## src/rtl/wb_pkg.sv

```systemverilog
// Shared types and width helpers for the queued Wishbone master.
// Command words are packed as {we, adr, dat}, CMD_W = 1 + ADDR_W + DATA_W.
package wb_pkg;

    typedef enum logic {
        S_IDLE   = 1'b0,
        S_ACTIVE = 1'b1
    } state_t;

    function automatic int unsigned cmd_width(input int unsigned addr_w,
                                              input int unsigned data_w);
        return 1 + addr_w + data_w;
    endfunction

    // Width of the ack-timeout counter; never narrower than one bit.
    function automatic int unsigned timeout_width(input int unsigned timeout);
        return (timeout == 0) ? 1 : $clog2(timeout + 1);
    endfunction

endpackage

```

## src/rtl/wb_cmd_fifo.sv

```systemverilog
// Synchronous command FIFO with a first-word-fall-through head.
// Pointers wrap modulo DEPTH (a power of two); count is one bit wider.
module wb_cmd_fifo #(
    parameter int unsigned WIDTH = 17,
    parameter int unsigned DEPTH = 4
) (
    input  logic                     i_clk,
    input  logic                     i_rst,
    input  logic                     push,
    input  logic [WIDTH-1:0]         wr_data,
    input  logic                     pop,
    output logic [WIDTH-1:0]         rd_data,
    output logic                     full,
    output logic                     empty,
    output logic [$clog2(DEPTH):0]   count
);

    localparam int unsigned PTR_W = $clog2(DEPTH);
    localparam int unsigned CNT_W = PTR_W + 1;

    logic [WIDTH-1:0] mem [DEPTH];
    logic [PTR_W-1:0] wr_ptr;
    logic [PTR_W-1:0] rd_ptr;
    logic [CNT_W-1:0] cnt;
    logic             do_push;
    logic             do_pop;

    assign full    = (cnt == CNT_W'(DEPTH));
    assign empty   = (cnt == '0);
    assign do_push = push && !full;
    assign do_pop  = pop && !empty;
    assign rd_data = mem[rd_ptr];
    assign count   = cnt;

    always_ff @(posedge i_clk) begin
        if (do_push) begin
            mem[wr_ptr] <= wr_data;
        end
    end

    // Simultaneous push and pop leaves the occupancy unchanged.
    always_ff @(posedge i_clk or posedge i_rst) begin
        if (i_rst) begin
            wr_ptr <= '0;
            rd_ptr <= '0;
            cnt    <= '0;
        end else begin
            if (do_push) begin
                wr_ptr <= wr_ptr + PTR_W'(1);
            end
            if (do_pop) begin
                rd_ptr <= rd_ptr + PTR_W'(1);
            end
            if (do_push && !do_pop) begin
                cnt <= cnt + CNT_W'(1);
            end else if (do_pop && !do_push) begin
                cnt <= cnt - CNT_W'(1);
            end
        end
    end

endmodule

```

## src/rtl/wishbone_master_queued.sv

```systemverilog
// Wishbone B4 classic master: queues commands, runs them one at a time in order,
// and returns a tagged response with read data and a timeout error flag.
module wishbone_master_queued
    import wb_pkg::*;
#(
    parameter int unsigned ADDR_W     = 8,
    parameter int unsigned DATA_W     = 8,
    parameter int unsigned FIFO_DEPTH = 4,
    parameter int unsigned TIMEOUT    = 255
) (
    input  logic              i_clk,
    input  logic              i_rst,
    input  logic              i_cmdValid,
    output logic              o_cmdReady,
    input  logic              i_cmdWrite,
    input  logic [ADDR_W-1:0] i_cmdAddr,
    input  logic [DATA_W-1:0] i_cmdData,
    output logic              o_rspValid,
    output logic [DATA_W-1:0] o_rspData,
    output logic              o_rspErr,
    output logic              o_busy,
    output logic              o_wbCyc,
    output logic              o_wbStb,
    output logic              o_wbWe,
    output logic [ADDR_W-1:0] o_wbAdr,
    output logic [DATA_W-1:0] o_wbDat,
    input  logic [DATA_W-1:0] i_wbDat,
    input  logic              i_wbAck
);

    localparam int unsigned CMD_W = cmd_width(ADDR_W, DATA_W);
    localparam int unsigned TO_W  = timeout_width(TIMEOUT);
    localparam int unsigned CNT_W = $clog2(FIFO_DEPTH) + 1;

    logic [CMD_W-1:0] fifo_head;
    logic             fifo_pop;
    logic             fifo_full;
    logic             fifo_empty;
    logic [CNT_W-1:0] fifo_count;

    logic              head_we;
    logic [ADDR_W-1:0] head_adr;
    logic [DATA_W-1:0] head_dat;

    state_t            state_q,     state_d;
    logic              cyc_q,       cyc_d;
    logic              we_q,        we_d;
    logic [ADDR_W-1:0] adr_q,       adr_d;
    logic [DATA_W-1:0] dat_q,       dat_d;
    logic [TO_W-1:0]   to_cnt_q,    to_cnt_d;
    logic              rsp_valid_q, rsp_valid_d;
    logic [DATA_W-1:0] rsp_data_q,  rsp_data_d;
    logic              rsp_err_q,   rsp_err_d;
    logic              timeout_hit;

    wb_cmd_fifo #(
        .WIDTH (CMD_W),
        .DEPTH (FIFO_DEPTH)
    ) u_cmd_fifo (
        .i_clk   (i_clk),
        .i_rst   (i_rst),
        .push    (i_cmdValid),
        .wr_data ({i_cmdWrite, i_cmdAddr, i_cmdData}),
        .pop     (fifo_pop),
        .rd_data (fifo_head),
        .full    (fifo_full),
        .empty   (fifo_empty),
        .count   (fifo_count)
    );

    assign head_we  = fifo_head[CMD_W-1];
    assign head_adr = fifo_head[DATA_W +: ADDR_W];
    assign head_dat = fifo_head[DATA_W-1:0];

    // A zero TIMEOUT never expires.
    assign timeout_hit = (TIMEOUT != 0) && (to_cnt_q == TO_W'(TIMEOUT - 1));

    always_comb begin
        state_d     = state_q;
        cyc_d       = cyc_q;
        we_d        = we_q;
        adr_d       = adr_q;
        dat_d       = dat_q;
        to_cnt_d    = to_cnt_q;
        rsp_valid_d = 1'b0;
        rsp_data_d  = rsp_data_q;
        rsp_err_d   = rsp_err_q;
        fifo_pop    = 1'b0;

        case (state_q)
            S_IDLE: begin
                cyc_d = 1'b0;
                we_d  = 1'b0;
                adr_d = '0;
                dat_d = '0;
                if (!fifo_empty) begin
                    fifo_pop = 1'b1;
                    cyc_d    = 1'b1;
                    we_d     = head_we;
                    adr_d    = head_adr;
                    dat_d    = head_dat;
                    to_cnt_d = '0;
                    state_d  = S_ACTIVE;
                end
            end
            S_ACTIVE: begin
                // Ack takes priority over a timeout expiring on the same edge.
                if (i_wbAck) begin
                    cyc_d       = 1'b0;
                    we_d        = 1'b0;
                    adr_d       = '0;
                    dat_d       = '0;
                    rsp_valid_d = 1'b1;
                    rsp_data_d  = we_q ? '0 : i_wbDat;
                    rsp_err_d   = 1'b0;
                    state_d     = S_IDLE;
                end else if (timeout_hit) begin
                    cyc_d       = 1'b0;
                    we_d        = 1'b0;
                    adr_d       = '0;
                    dat_d       = '0;
                    rsp_valid_d = 1'b1;
                    rsp_data_d  = '0;
                    rsp_err_d   = 1'b1;
                    state_d     = S_IDLE;
                end else begin
                    to_cnt_d = to_cnt_q + TO_W'(1);
                end
            end
            default: begin
                state_d = S_IDLE;
                cyc_d   = 1'b0;
            end
        endcase
    end

    always_ff @(posedge i_clk or posedge i_rst) begin
        if (i_rst) begin
            state_q     <= S_IDLE;
            cyc_q       <= 1'b0;
            we_q        <= 1'b0;
            adr_q       <= '0;
            dat_q       <= '0;
            to_cnt_q    <= '0;
            rsp_valid_q <= 1'b0;
            rsp_data_q  <= '0;
            rsp_err_q   <= 1'b0;
        end else begin
            state_q     <= state_d;
            cyc_q       <= cyc_d;
            we_q        <= we_d;
            adr_q       <= adr_d;
            dat_q       <= dat_d;
            to_cnt_q    <= to_cnt_d;
            rsp_valid_q <= rsp_valid_d;
            rsp_data_q  <= rsp_data_d;
            rsp_err_q   <= rsp_err_d;
        end
    end

    assign o_cmdReady = !fifo_full;
    assign o_busy     = (fifo_count != '0) || (state_q == S_ACTIVE);
    assign o_wbCyc    = cyc_q;
    assign o_wbStb    = cyc_q;
    assign o_wbWe     = we_q;
    assign o_wbAdr    = adr_q;
    assign o_wbDat    = dat_q;
    assign o_rspValid = rsp_valid_q;
    assign o_rspData  = rsp_data_q;
    assign o_rspErr   = rsp_err_q;

endmodule

```

## config.mk

```make
export PLATFORM = ihp-sg13g2
export DESIGN_NAME = wishbone_master_queued
export DESIGN_NICKNAME = d
export VERILOG_FILES = /design/src/rtl/wb_pkg.sv /design/src/rtl/wb_cmd_fifo.sv /design/src/rtl/wishbone_master_queued.sv
export SDC_FILE = /design/constraint.sdc
export NUM_CORES = 1
export LEC_CHECK = 0
export ABC_AREA = 1
export BUFFER_PORTS_ARGS = -buffer_cell sg13g2_buf_2
export CORE_MARGIN = 20
export CORE_UTILIZATION = 55
export CTS_CLUSTER_SIZE = 4
export DETAILED_ROUTE_END_ITERATION = 6
export MAX_ROUTING_LAYER = Metal4
export PLACE_DENSITY = 0.78
export SYNTH_ARGS = -nofsm -noshare
export SYNTH_HDL_FRONTEND = slang
export SYNTH_SLANG_ARGS = --single-unit
export TNS_END_PERCENT = 100
```

## constraint.sdc

```tcl
create_clock -name i_clk -period 1.4 [get_ports i_clk]
set_clock_uncertainty 0.15 [all_clocks]
set_input_delay 0.21 -clock i_clk [delete_from_list [all_inputs] [get_ports i_clk]]
set_output_delay 0.21 -clock i_clk [all_outputs]
set_load 0.01 [all_outputs]
```

==> metrics.md, run 1 <==
| Metric | Value |
|---|---|
| Total track usage | `0.110` |
| Distinct cell type count after synthesis | `22` |
| CTS tree | `done` |
| 1st-iter DRT viols | `201` |
| Drt wl/cell | `21.4 µm` |
| R2R Path End | `u_cmd_fifo.mem[2][6]` |
| Reg2reg path depth | `10` |
| Dominant synthesized flop cell | `dfrbpq_1` |
| ANT nets after route | `0` |
| Critical path class | `reg -> reg` |
| Mapped Cells | `between 500 and 600` |
| Reg power frac | `0.592` |
| Post-synthesis sequential area ratio | `0.575` |
| Worst setup startpoint | `u_cmd_fifo.count[0]` |
| Layout cell share with drive strength beyond 1 | `0.145` |
| Tap cells | `0` |
| Fin crit period | `1.34 ns` |
| Rel. slew slack | `0.915` |
| Vias | `4251` |
| Worst hold path class | `in -> async` |
| Die extent in x | `172 µm` |
| Failing checks | `max-fanout violations` |
| Final hold viol count | `0` |
| # setup viols final | `0` |
| Leakage Power | `416 nW` |
| Synthesis warning total | `1` |
| N_diodes | `0` |
| Maximum clock frequency | `746 MHz` |
| Final wirelength | `16800 µm` |
| Via density | `5.41` |
| Slew Viols, Final | `0` |
| Worst Setup Start Kind | `flip-flop` |
| Final net count | `817` |
| Period utilization | `0.957` |
| Combinational power share | `0.269` |
| Vias in the first global route | `4418` |
| Cell Int Power | `0.00825 W` |
| Global-route wire length before repair | `between 20000 and 30000 µm` |
| Metal4 WL | `~430 µm` |
| Hpwl dp | `about 13000 µm` |
| Post-synth top area share | `0.575` |
| Max-fanout violation count | `1` |
| Clock network power share | `0.139` |
| Chip height | `172 µm` |
| Post-route setup slack | `about 0.060 ns` |
| Yosys top cell by area | `dfrbpq_1` |
| Unrepaired setup endpoints after global routing | `yes` |
| Metal3 routed WL | `7400 µm` |
| Synthesized flop and latch total | `112` |
| Dpl ws | `0.0194 ns` |
| R2R setup slack | `0.06 ns` |
| Later-pin clock latency in the skew report | `0.33 ns` |
| Number of buffers created by CTS | `17` |
| CTS max path bufs | `2` |
| CP Capture Type | `flip-flop` |
| Pin count of the biggest net entering global routing | `17` |
| VDD IR-drop max | `26.4 mV` |
| Die ar. | `around 30000 µm²` |
| Placer Congestion | `0.596` |
| DRC viols | `0` |
| Metal2 WL | `roughly 9000 µm` |
| Area grow syn2layout | `19.3%` |
| Status | `complete, but fails checks` |
| Gr ovfl total | `0` |
| Crit Path Max Fanout | `7` |
| Start of the worst register-to-register path | `u_cmd_fifo.count[0]` |
| CTS clk-pin slew, worst paths | `approximately 0.04 ns` |
| Row count | `34` |
| Avg Cell Area, Syn | `16.4 µm²` |
| Area contributors post-synth | `dfrbpq_1 (57%), o21ai_1 (13%), nand2_1 (7.7%), inv_1 (5.3%), buf_8 (4.4%)` |
| Root Buffer | `buf_4` |
| Switch share | `0.273` |
| CP arrival | `1.40 ns` |
| Sw Pwr | `0.00309 W` |
| Top Ports | `60` |
| H-tree Lvls | `4` |
| Starting Density | `0.565` |
| Clock sinks | `112` |
| Detailed Routing Iterations Pass 1 | `4` |
| Fillcell total | `approximately 800` |
| CP endpoint | `u_cmd_fifo.mem[2][6]` |
| PortBufs | `59` |
| Core footprint | `16900 µm²` |
| Worst Path Required | `1.46 ns` |
| Mapped cell area | `about 9500 µm²` |
| Power Density | `996 nW/µm²` |
| Initial antenna violation count | `0` |
| Final hold slack | `0.0473 ns` |
| Max Cap Viol | `0` |
| Worst-Margin Slew | `0.213 ns` |
==> worst max-delay path: stages, from the launching register on <==
cell	delay, ns
dfrbpq_1	0.21
nor2_2	0.14
nand2_2	0.08
nand2_2	0.08
inv_2	0.06
nand3_1	0.05
buf_4	0.12
buf_1	0.08
buf_1	0.11
nand2_1	0.08
o21ai_1	0.04
==> Yosys cell counts (4+ instances only) <==
cell type  count
buf_1         10
buf_8         18
dfrbpq_1     112
nand2_1      101
nand3_1       34
a21oi_1       40
nand2_2        6
xnor2_1        5
nor2_2         4
inv_1         93
o21ai_1      138
buf_2          4
==> cells by family (layout without fill, tap and decap cells) <==
family                    Yosys count  after routing  synth area share
buffers and inverters             131            267             0.116
DFF                               112            112             0.575
xor gates and xnor gates            6              6           0.00913
other                               1             68          0.000760
and+or+nand+nor                   154            154             0.129
AOI/OAI and AO/OA                 179            179             0.171
==> timing repair <==
item,4_1_cts,5_1_grt
hold buffers,27,0
pin swaps,0,1
endpoints found under the hold margin,78,0
endpoints found under the setup margin,1,50
gates resized for setup,1,10
setup buffers,0,8
==> worst min path at each step <==
stage | startpoint | to | slack, ns | cells after the start
after floorplan | u_cmd_fifo.wr_ptr[0] | u_cmd_fifo.wr_ptr[0] | 0.11 | 1
after global placement | u_cmd_fifo.mem[3][1] | u_cmd_fifo.mem[3][1] | 0.13 | 2
after detailed placement | u_cmd_fifo.wr_ptr[0] | u_cmd_fifo.wr_ptr[0] | 0.13 | 1
after CTS | i_rst | o_wbAdr[2] | 0.03 | 2
after global routing | i_rst | o_wbAdr[2] | 0.03 | 2
final | i_rst | o_wbAdr[2] | 0.05 | 2
==> through the flow <==
step	cells	setup TNS, ns	utilization	power, W	instance area (µm²)
2_1_floorplan	650	0	-	0.00884	10000
3_3_place_gp	734	0	0.618	0.00947	10500
3_5_place_dp	735	0	0.619	0.00966	10500
4_1_cts	779	0	0.668	0.0113	11300
5_1_grt	786	-0.0119	0.673	0.0120	11400
6_report	786	0	0.673	0.0113	11400
==> final cells by class <==
type	instances	area [µm²]	share of cell area
tie cells	68	494	0.0434
multi-input cells	339	2950	0.259
flip-flops and latches	112	5490	0.482
inverters	96	528	0.0464
repair buffers	154	1530	0.135
clock buffers	17	392	0.0344
==> power by group through the flow <==
stage / logic (W) / clock network [W] / registers, W
floorplan: 0.00220 / 0 / 0.00664
global placement: 0.00276 / 0 / 0.00671
detailed placement: 0.00291 / 0 / 0.00675
CTS: 0.00298 / 0.00161 / 0.00671
global route: 0.00346 / 0.00172 / 0.00681
finish: 0.00306 / 0.00157 / 0.00671
==> flip-flops by register name (all words and copies together), names as in the netlist, 2 cells and up <==
signal and count:
u_cmd_fifo.wr_ptr 2, u_cmd_fifo.rd_ptr 2, o_wbAdr 8, o_wbDat 8, o_rspData 8, to_cnt_q 8
u_cmd_fifo.mem 68, u_cmd_fifo.count 3
==> layer usage <==
layer / track usage / vias up / part of all wire
Metal3: 0.124 / 76 / 0.44
Metal2: 0.200 / 1877 / 0.53
Metal1: - / 2298 / -
Metal5: - / - / 0
Metal4: 0 / 0 / 0.026
==> cell usage in the layout (no fill, tap or decap), drive strengths merged <==
| cell type | Yosys | layout |
|---|---|---|
| nor2b | 1 | 1 |
| and2 | 2 | 2 |
| nand2b | 2 | 2 |
| tiehi | 1 | 68 |
| o21ai | 138 | 138 |
| dfrbpq | 112 | 112 |
| nand3 | 34 | 34 |
| inv | 96 | 96 |
| a21oi | 41 | 41 |
| dlygate4sd3 | 0 | 27 |
| nand2 | 107 | 107 |
| buf | 35 | 144 |
| nor2 | 7 | 7 |
| nand4 | 1 | 1 |
| xor2 | 1 | 1 |
| xnor2 | 5 | 5 |
(Power assumes the default switching activity.)
==> run 2: changes to the inputs <==
CORE_UTILIZATION = 38   (was 55)
PLACE_DENSITY = default   (was 0.78)
==> metrics.md, run 2 (synthesis results as in run 1) <==
| Metric | Value |
|---|---|
| Status | `complete, but fails checks` |
| Failing checks | `max-fanout violations` |
| Max Cap Viol | `0` |
| Metal4 WL | `243 µm` |
| Vias in the first global route | `4337` |
| Metal2 Track Usage GR | `0.147` |
| Crit Path Max Fanout | `8` |
| Buf+Inv Stages, Crit Path | `2` |
| Core footprint | `24500 µm²` |
| Most frequent cells in the layout | `o21ai_1 (138), dfrbpq_1 (112), nand2_1 (101)` |
| Peak-usage layer in the global routing report | `Metal2` |
| Initial antenna violation count | `0` |
| Root Buffer | `buf_8` |
| Maximum clock frequency | `787 MHz` |
| N_diodes | `0` |
| # setup viols final | `0` |
| Slew Viols, Final | `0` |
| Total track usage | `0.0834` |
| Commonest non-fill, non-tap cell in the layout | `o21ai_1` |
| Worst hold path class | `in -> reg` |
| Number of buffers created by CTS | `17` |
| Final hold viol count | `0` |
| Worst-Margin Slew | `0.244 ns` |
| Starting Density | `0.390` |
| VDD IR-drop max | `21.8 mV` |
| 1st-iter DRT viols | `132` |
| Period utilization | `0.908` |
| Worst Path Required | `1.42 ns` |
| Final wirelength | `17100 µm` |
| Switch share | `0.261` |
| Vias | `4124` |
| Critical path class | `reg -> reg` |
| Via density | `5.37` |
| Metal2 WL | `about 9000 µm` |
| Metal4 usage | `0.00171` |
| Worst Setup Start Kind | `flip-flop` |
| Chip height | `198 µm` |
| Slowest CP cell | `dfrbpq_1` |
| DRC viols | `0` |
| Multi-input gate area | `2940 µm²` |
| Top Ports | `60` |
| Max-fanout violation count | `1` |
| Power Density | `~1100 nW/µm²` |
| Clock network power share | `0.210` |
| PortBufs | `59` |
| H-tree Lvls | `4` |
| Post-route setup slack | `0.129 ns` |
| CTS tree | `done` |
| Register area | `5490 µm²` |
| Reg power frac | `0.545` |
| Worst path top cell family by delay | `buffers and inverters` |
| Clock sinks | `112` |
| Row count | `41` |
| Die extent in x | `198 µm` |
| Global-route wire length before repair | `approximately 27000 µm` |
| Fin crit period | `~1.3 ns` |
| Later-pin clock latency in the skew report | `0.30 ns` |
| Placer Congestion | `0.653` |
| Leakage Power | `874 nW` |
| Fillcell total | `1455` |
| Detailed Routing Iterations Pass 1 | `4` |
| CP arrival | `1.29 ns` |
| CTS clk-pin slew, worst paths | `~0.030 ns` |
| Tap cells | `0` |
| Worst-path cell chain | `buf_2 -> buf_1 -> a21oi_1 -> o21ai_1 -> nand3_1 -> o21ai_1` |
| Unrepaired setup endpoints after global routing | `no` |
| Gr ovfl total | `0` |
| CTS max path bufs | `2` |
| Dpl ws | `about 0.075 ns` |
| Layout cell share with drive strength beyond 1 | `0.145` |
| Sw Pwr | `0.00321 W` |
| Metal3 routed WL | `approximately 7800 µm` |
| Post-route setup TNS | `0 ns` |
| Area grow syn2layout | `20.5%` |
| Rel. slew slack | `0.903` |
| Crit-path max cell delay | `0.30 ns` |
| Metal3 Resource Use GR | `0.0972` |
| Hpwl dp | `13100 µm` |
| Cell Int Power | `0.00910 W` |
| Biggest register | `u_cmd_fifo.mem` |
| Pin count of the biggest net entering global routing | `17` |
| Combinational power share | `0.245` |
| Die ar. | `39400 µm²` |
| Final net count | `approximately 800` |
| CP most frequent cell | `o21ai_1` |
| ANT nets after route | `0` |
| Drt wl/cell | `22.3 µm` |
| Max FFs per register | `68` |
| CP Capture Type | `flip-flop` |
[run 2: changes by cell type in the layout (fill, tap and decap cells not counted), sizes merged]
cell / previous run / this run
dlygate4sd3: 27 / 13
buf: 144 / 140
[run 2: layout make-up]
| type | instances | share of cell area |
|---|---|---|
| inverter | 96 | 0.0459 |
| multi-input combinational | 339 | 0.256 |
| timing repair buffer | 136 | 0.113 |
| sequential | 112 | 0.477 |
| clock buffer | 17 | 0.0651 |
| tie | 68 | 0.0429 |
[run 2: repair_timing]
action | in CTS | in global routing
endpoints found under the setup margin | 0 | 46
hold buffers | 13 | 0
gates resized for setup | 0 | 3
endpoints found under the hold margin | 15 | 0
setup buffers | 0 | 8
[run 2: layer usage]
| metal | up-vias | share of wire |
|---|---|---|
| Metal5 | - | 0 |
| Metal2 | 1819 | 0.53 |
| Metal3 | 39 | 0.46 |
| Metal4 | 0 | 0.014 |
| Metal1 | 2266 | - |
[run 2: path summary, 6_finish.rpt]
| kind | start | endpoint | slack [ns] | cells past startpoint |
|---|---|---|---|---|
| max | u_cmd_fifo.rd_ptr[0] | o_wbAdr[2] | 0.13 | 6 |
| min | i_cmdData[4] | u_cmd_fifo.mem[0][4] | 0.007 | 3 |
| max reg2reg | u_cmd_fifo.rd_ptr[0] | o_wbAdr[2] | 0.13 | 6 |
| min reg2reg | u_cmd_fifo.mem[0][7] | u_cmd_fifo.mem[0][7] | 0.14 | 2 |
| max in group asynchronous | i_rst | o_wbAdr[6] | 0.72 | 3 |
| min in group asynchronous | i_rst | o_wbWe | 0.09 | 2 |
[run 2: worst register-to-register path: cells and delay by family, from the launching register on]
family | cells | stage delay (ns)
flops | 1 | 0.30
buf+inv | 2 | 0.37
compound gates | 3 | 0.22
simple gates | 1 | 0.12
[run 2: power groups by stage]
stage | Sequential (W) | Clock (W) | Combinational, W
6_report | 0.00671 | 0.00259 | 0.00302
3_5_place_dp | 0.00675 | 0 | 0.00294
5_1_grt | 0.00682 | 0.00274 | 0.00344
2_1_floorplan | 0.00664 | 0 | 0.00220
3_3_place_gp | 0.00671 | 0 | 0.00284
4_1_cts | 0.00672 | 0.00263 | 0.00299
[run 2: metrics by stage]
stage | cell area (µm²) | hold WS, ns | cells | utilization | total power, W
2_1_floorplan | 10000 | 0.110 | 650 | - | 0.00884
3_3_place_gp | 10500 | 0.126 | 730 | 0.427 | 0.00955
3_5_place_dp | 10500 | 0.130 | 730 | 0.427 | 0.00968
4_1_cts | 11400 | 0.00477 | 760 | 0.467 | 0.0123
5_1_grt | 11500 | 0.00138 | 768 | 0.470 | 0.0130
6_report | 11500 | 0.00694 | 768 | 0.470 | 0.0123
==> run 3: changes to the inputs <==
SYNTH_HIERARCHICAL = 1   (was default)
clock period = 1.5 ns   (was 1.4 ns; I/O delays follow)
==> metrics.md, run 3 <==
| Metric | Value |
|---|---|
| Clock sinks | `112` |
| Core footprint | `about 25000 µm²` |
| Area contributors post-synth | `dfrbpq_1 (57%), nand2_1 (10%), o21ai_1 (9.0%), a21oi_1 (3.7%), buf_8 (3.7%)` |
| Multi-input gate area | `3190 µm²` |
| N_diodes | `0` |
| Worst hold path class | `in -> reg` |
| Leakage Power | `approximately 890 nW` |
| Commonest non-fill, non-tap cell in the layout | `nand2_1` |
| Synthesized flop and latch total | `112` |
| VDD IR-drop max | `9.49 mV` |
| DRC viols | `0` |
| Status | `complete, but fails checks` |
| Post-synth top area share | `0.571` |
| Vias in the first global route | `4389` |
| Detailed Routing Iterations Pass 1 | `4` |
| Post-route setup slack | `between 0.15 and 0.2 ns` |
| Most frequent cells in the layout | `nand2_1 (138), dfrbpq_1 (112), o21ai_1 (95)` |
| Pin count of the biggest net entering global routing | `17` |
| Crit Path Max Fanout | `8` |
| 1st-iter DRT viols | `~160` |
| Critical path class | `in -> reg` |
| Tot Pwr | `approximately 0.012 W` |
| Starting Density | `0.391` |
| Final net count | `slightly below 800` |
| Dpl ws | `0.184 ns` |
| Max FFs per register | `68` |
| Register area | `approximately 5500 µm²` |
| Die ar. | `39600 µm²` |
| Rel. slew slack | `0.888` |
| Tap cells | `0` |
| Area grow syn2layout | `19.2%` |
| Via density | `roughly 5.6` |
| Metal3 routed WL | `7880 µm` |
| Mapped cell area | `9610 µm²` |
| Root Buffer | `buf_8` |
| Row count | `41` |
| Vias | `4187` |
| Yosys top cell by area | `dfrbpq_1` |
| Failing checks | `max-fanout violations` |
| Total track usage | `0.0835` |
| Post-synthesis sequential area ratio | `0.571` |
| CP arrival | `1.35 ns` |
| Top Ports | `60` |
| Metal4 WL | `225 µm` |
| ANT nets after route | `0` |
| Gr ovfl total | `0` |
| Avg Cell Area, Syn | `16.6 µm²` |
| Dominant synthesized flop cell | `dfrbpq_1` |
| Slew Viols, Final | `0` |
| Power Density | `roughly 1000 nW/µm²` |
| # setup viols final | `0` |
| CP Capture Type | `flip-flop` |
| Drt wl/cell | `between 20 and 25 µm` |
| Synth cell count leaders | `nand2_1 (138), dfrbpq_1 (112), o21ai_1 (95)` |
| Period utilization | `0.892` |
| Placer Congestion | `0.627` |
| Dpl cells | `approximately 730` |
| Fin crit period | `1.34 ns` |
| Later-pin clock latency in the skew report | `0.30 ns` |
| Hpwl dp | `around 13000 µm` |
| Metal2 WL | `9240 µm` |
| Initial antenna violation count | `0` |
| R2R setup slack | `0.17 ns` |
| Most frequent cell after synthesis | `nand2_1` |
| Synthesis warning total | `4` |
| Mapped Cells | `~580` |
| Post-route setup TNS | `0 ns` |
| Number of buffers created by CTS | `17` |
| Worst Path Required | `1.52 ns` |
| Chip height | `199 µm` |
| Worst Setup Start Kind | `primary input` |
| Worst-Margin Slew | `0.280 ns` |
| Unrepaired setup endpoints after global routing | `no` |
| Max-fanout violation count | `1` |
| Biggest register | `u_cmd_fifo/mem` |
| Final hold slack | `between 0.015 and 0.02 ns` |
| Die extent in x | `199 µm` |
| Distinct cell type count after synthesis | `25` |
| Finished Layout Cells | `754` |
| Layout cell share with drive strength beyond 1 | `0.155` |
| PortBufs | `between 50 and 60` |
| Final hold viol count | `0` |
| CTS clk-pin slew, worst paths | `0.03 ns` |
| Fillcell total | `1444` |
| CTS tree | `done` |
| Final wirelength | `17300 µm` |
| Global-route wire length before repair | `~27000 µm` |
| H-tree Lvls | `4` |
| Setup bufs post-CTS | `0` |
| Maximum clock frequency | `747 MHz` |
| Max Cap Viol | `0` |
| CTS max path bufs | `2` |
## run 3: logic make-up after synthesis
family / count (synthesis) / synth area share
compound gates: 152 / 0.147
xor+xnor: 6 / 0.00907
buf+inv: 98 / 0.0962
flops: 112 / 0.571
mux: 1 / 0.00189
other cells: 1 / 0.000756
simple gates: 207 / 0.174
## run 3: area by class of cell
cell class,count,area share
Tie cell,68,0.0431
Timing Repair Buffer,127,0.103
Clock buffer,17,0.0655
Sequential cell,112,0.479
Inverter,64,0.0307
Multi-Input combinational cell,366,0.278
## run 3: report_power, final
group	total (W)	switching (W)	internal (W)
logic	0.00285	0.00175	0.00110
registers	0.00631	0.000503	0.00581
clock network	0.00240	0.000799	0.00160
total	0.0116	0.00305	0.00851
## run 3: final timing paths
path,depth (start not counted),to,startpoint
setup / recovery,7,o_wbAdr[1],i_wbAck
setup reg to reg,6,u_cmd_fifo/mem[3][13],u_cmd_fifo/count[0]
hold reg to reg,2,u_cmd_fifo/mem[0][5],u_cmd_fifo/mem[0][5]
min in group asynchronous,3,o_rspData[7],i_rst
max in group asynchronous,5,o_wbAdr[3],i_rst
hold / removal,3,u_cmd_fifo/mem[3][2],i_cmdData[2]
## run 3: metrics by stage
stage	area, µm²	utilization
3_5_place_dp	10500	0.429
2_1_floorplan	10100	-
4_1_cts	11400	0.466
3_3_place_gp	10500	0.429
6_report	11400	0.466
5_1_grt	11400	0.466
## run 3: per-layer routing
| layer | global-route usage | part of all wire |
|---|---|---|
| Metal2 | 0.148 | 0.53 |
| Metal3 | 0.0987 | 0.45 |
| Metal4 | 0 | 0.013 |
| Metal5 | - | 0 |
## run 3: critical path, stage by stage
cell	delay, ns
dlygate4sd3_1	0.37
buf_2	0.09
inv_1	0.06
nand3_1	0.26
buf_8	0.16
buf_4	0.09
o21ai_1	0.09
## run 3: timing repair
action	4_1_cts	5_1_grt
resized for setup	0	0
hold buffers	10	0
hold endpoints to repair	10	0
endpoints found under the setup margin	0	0
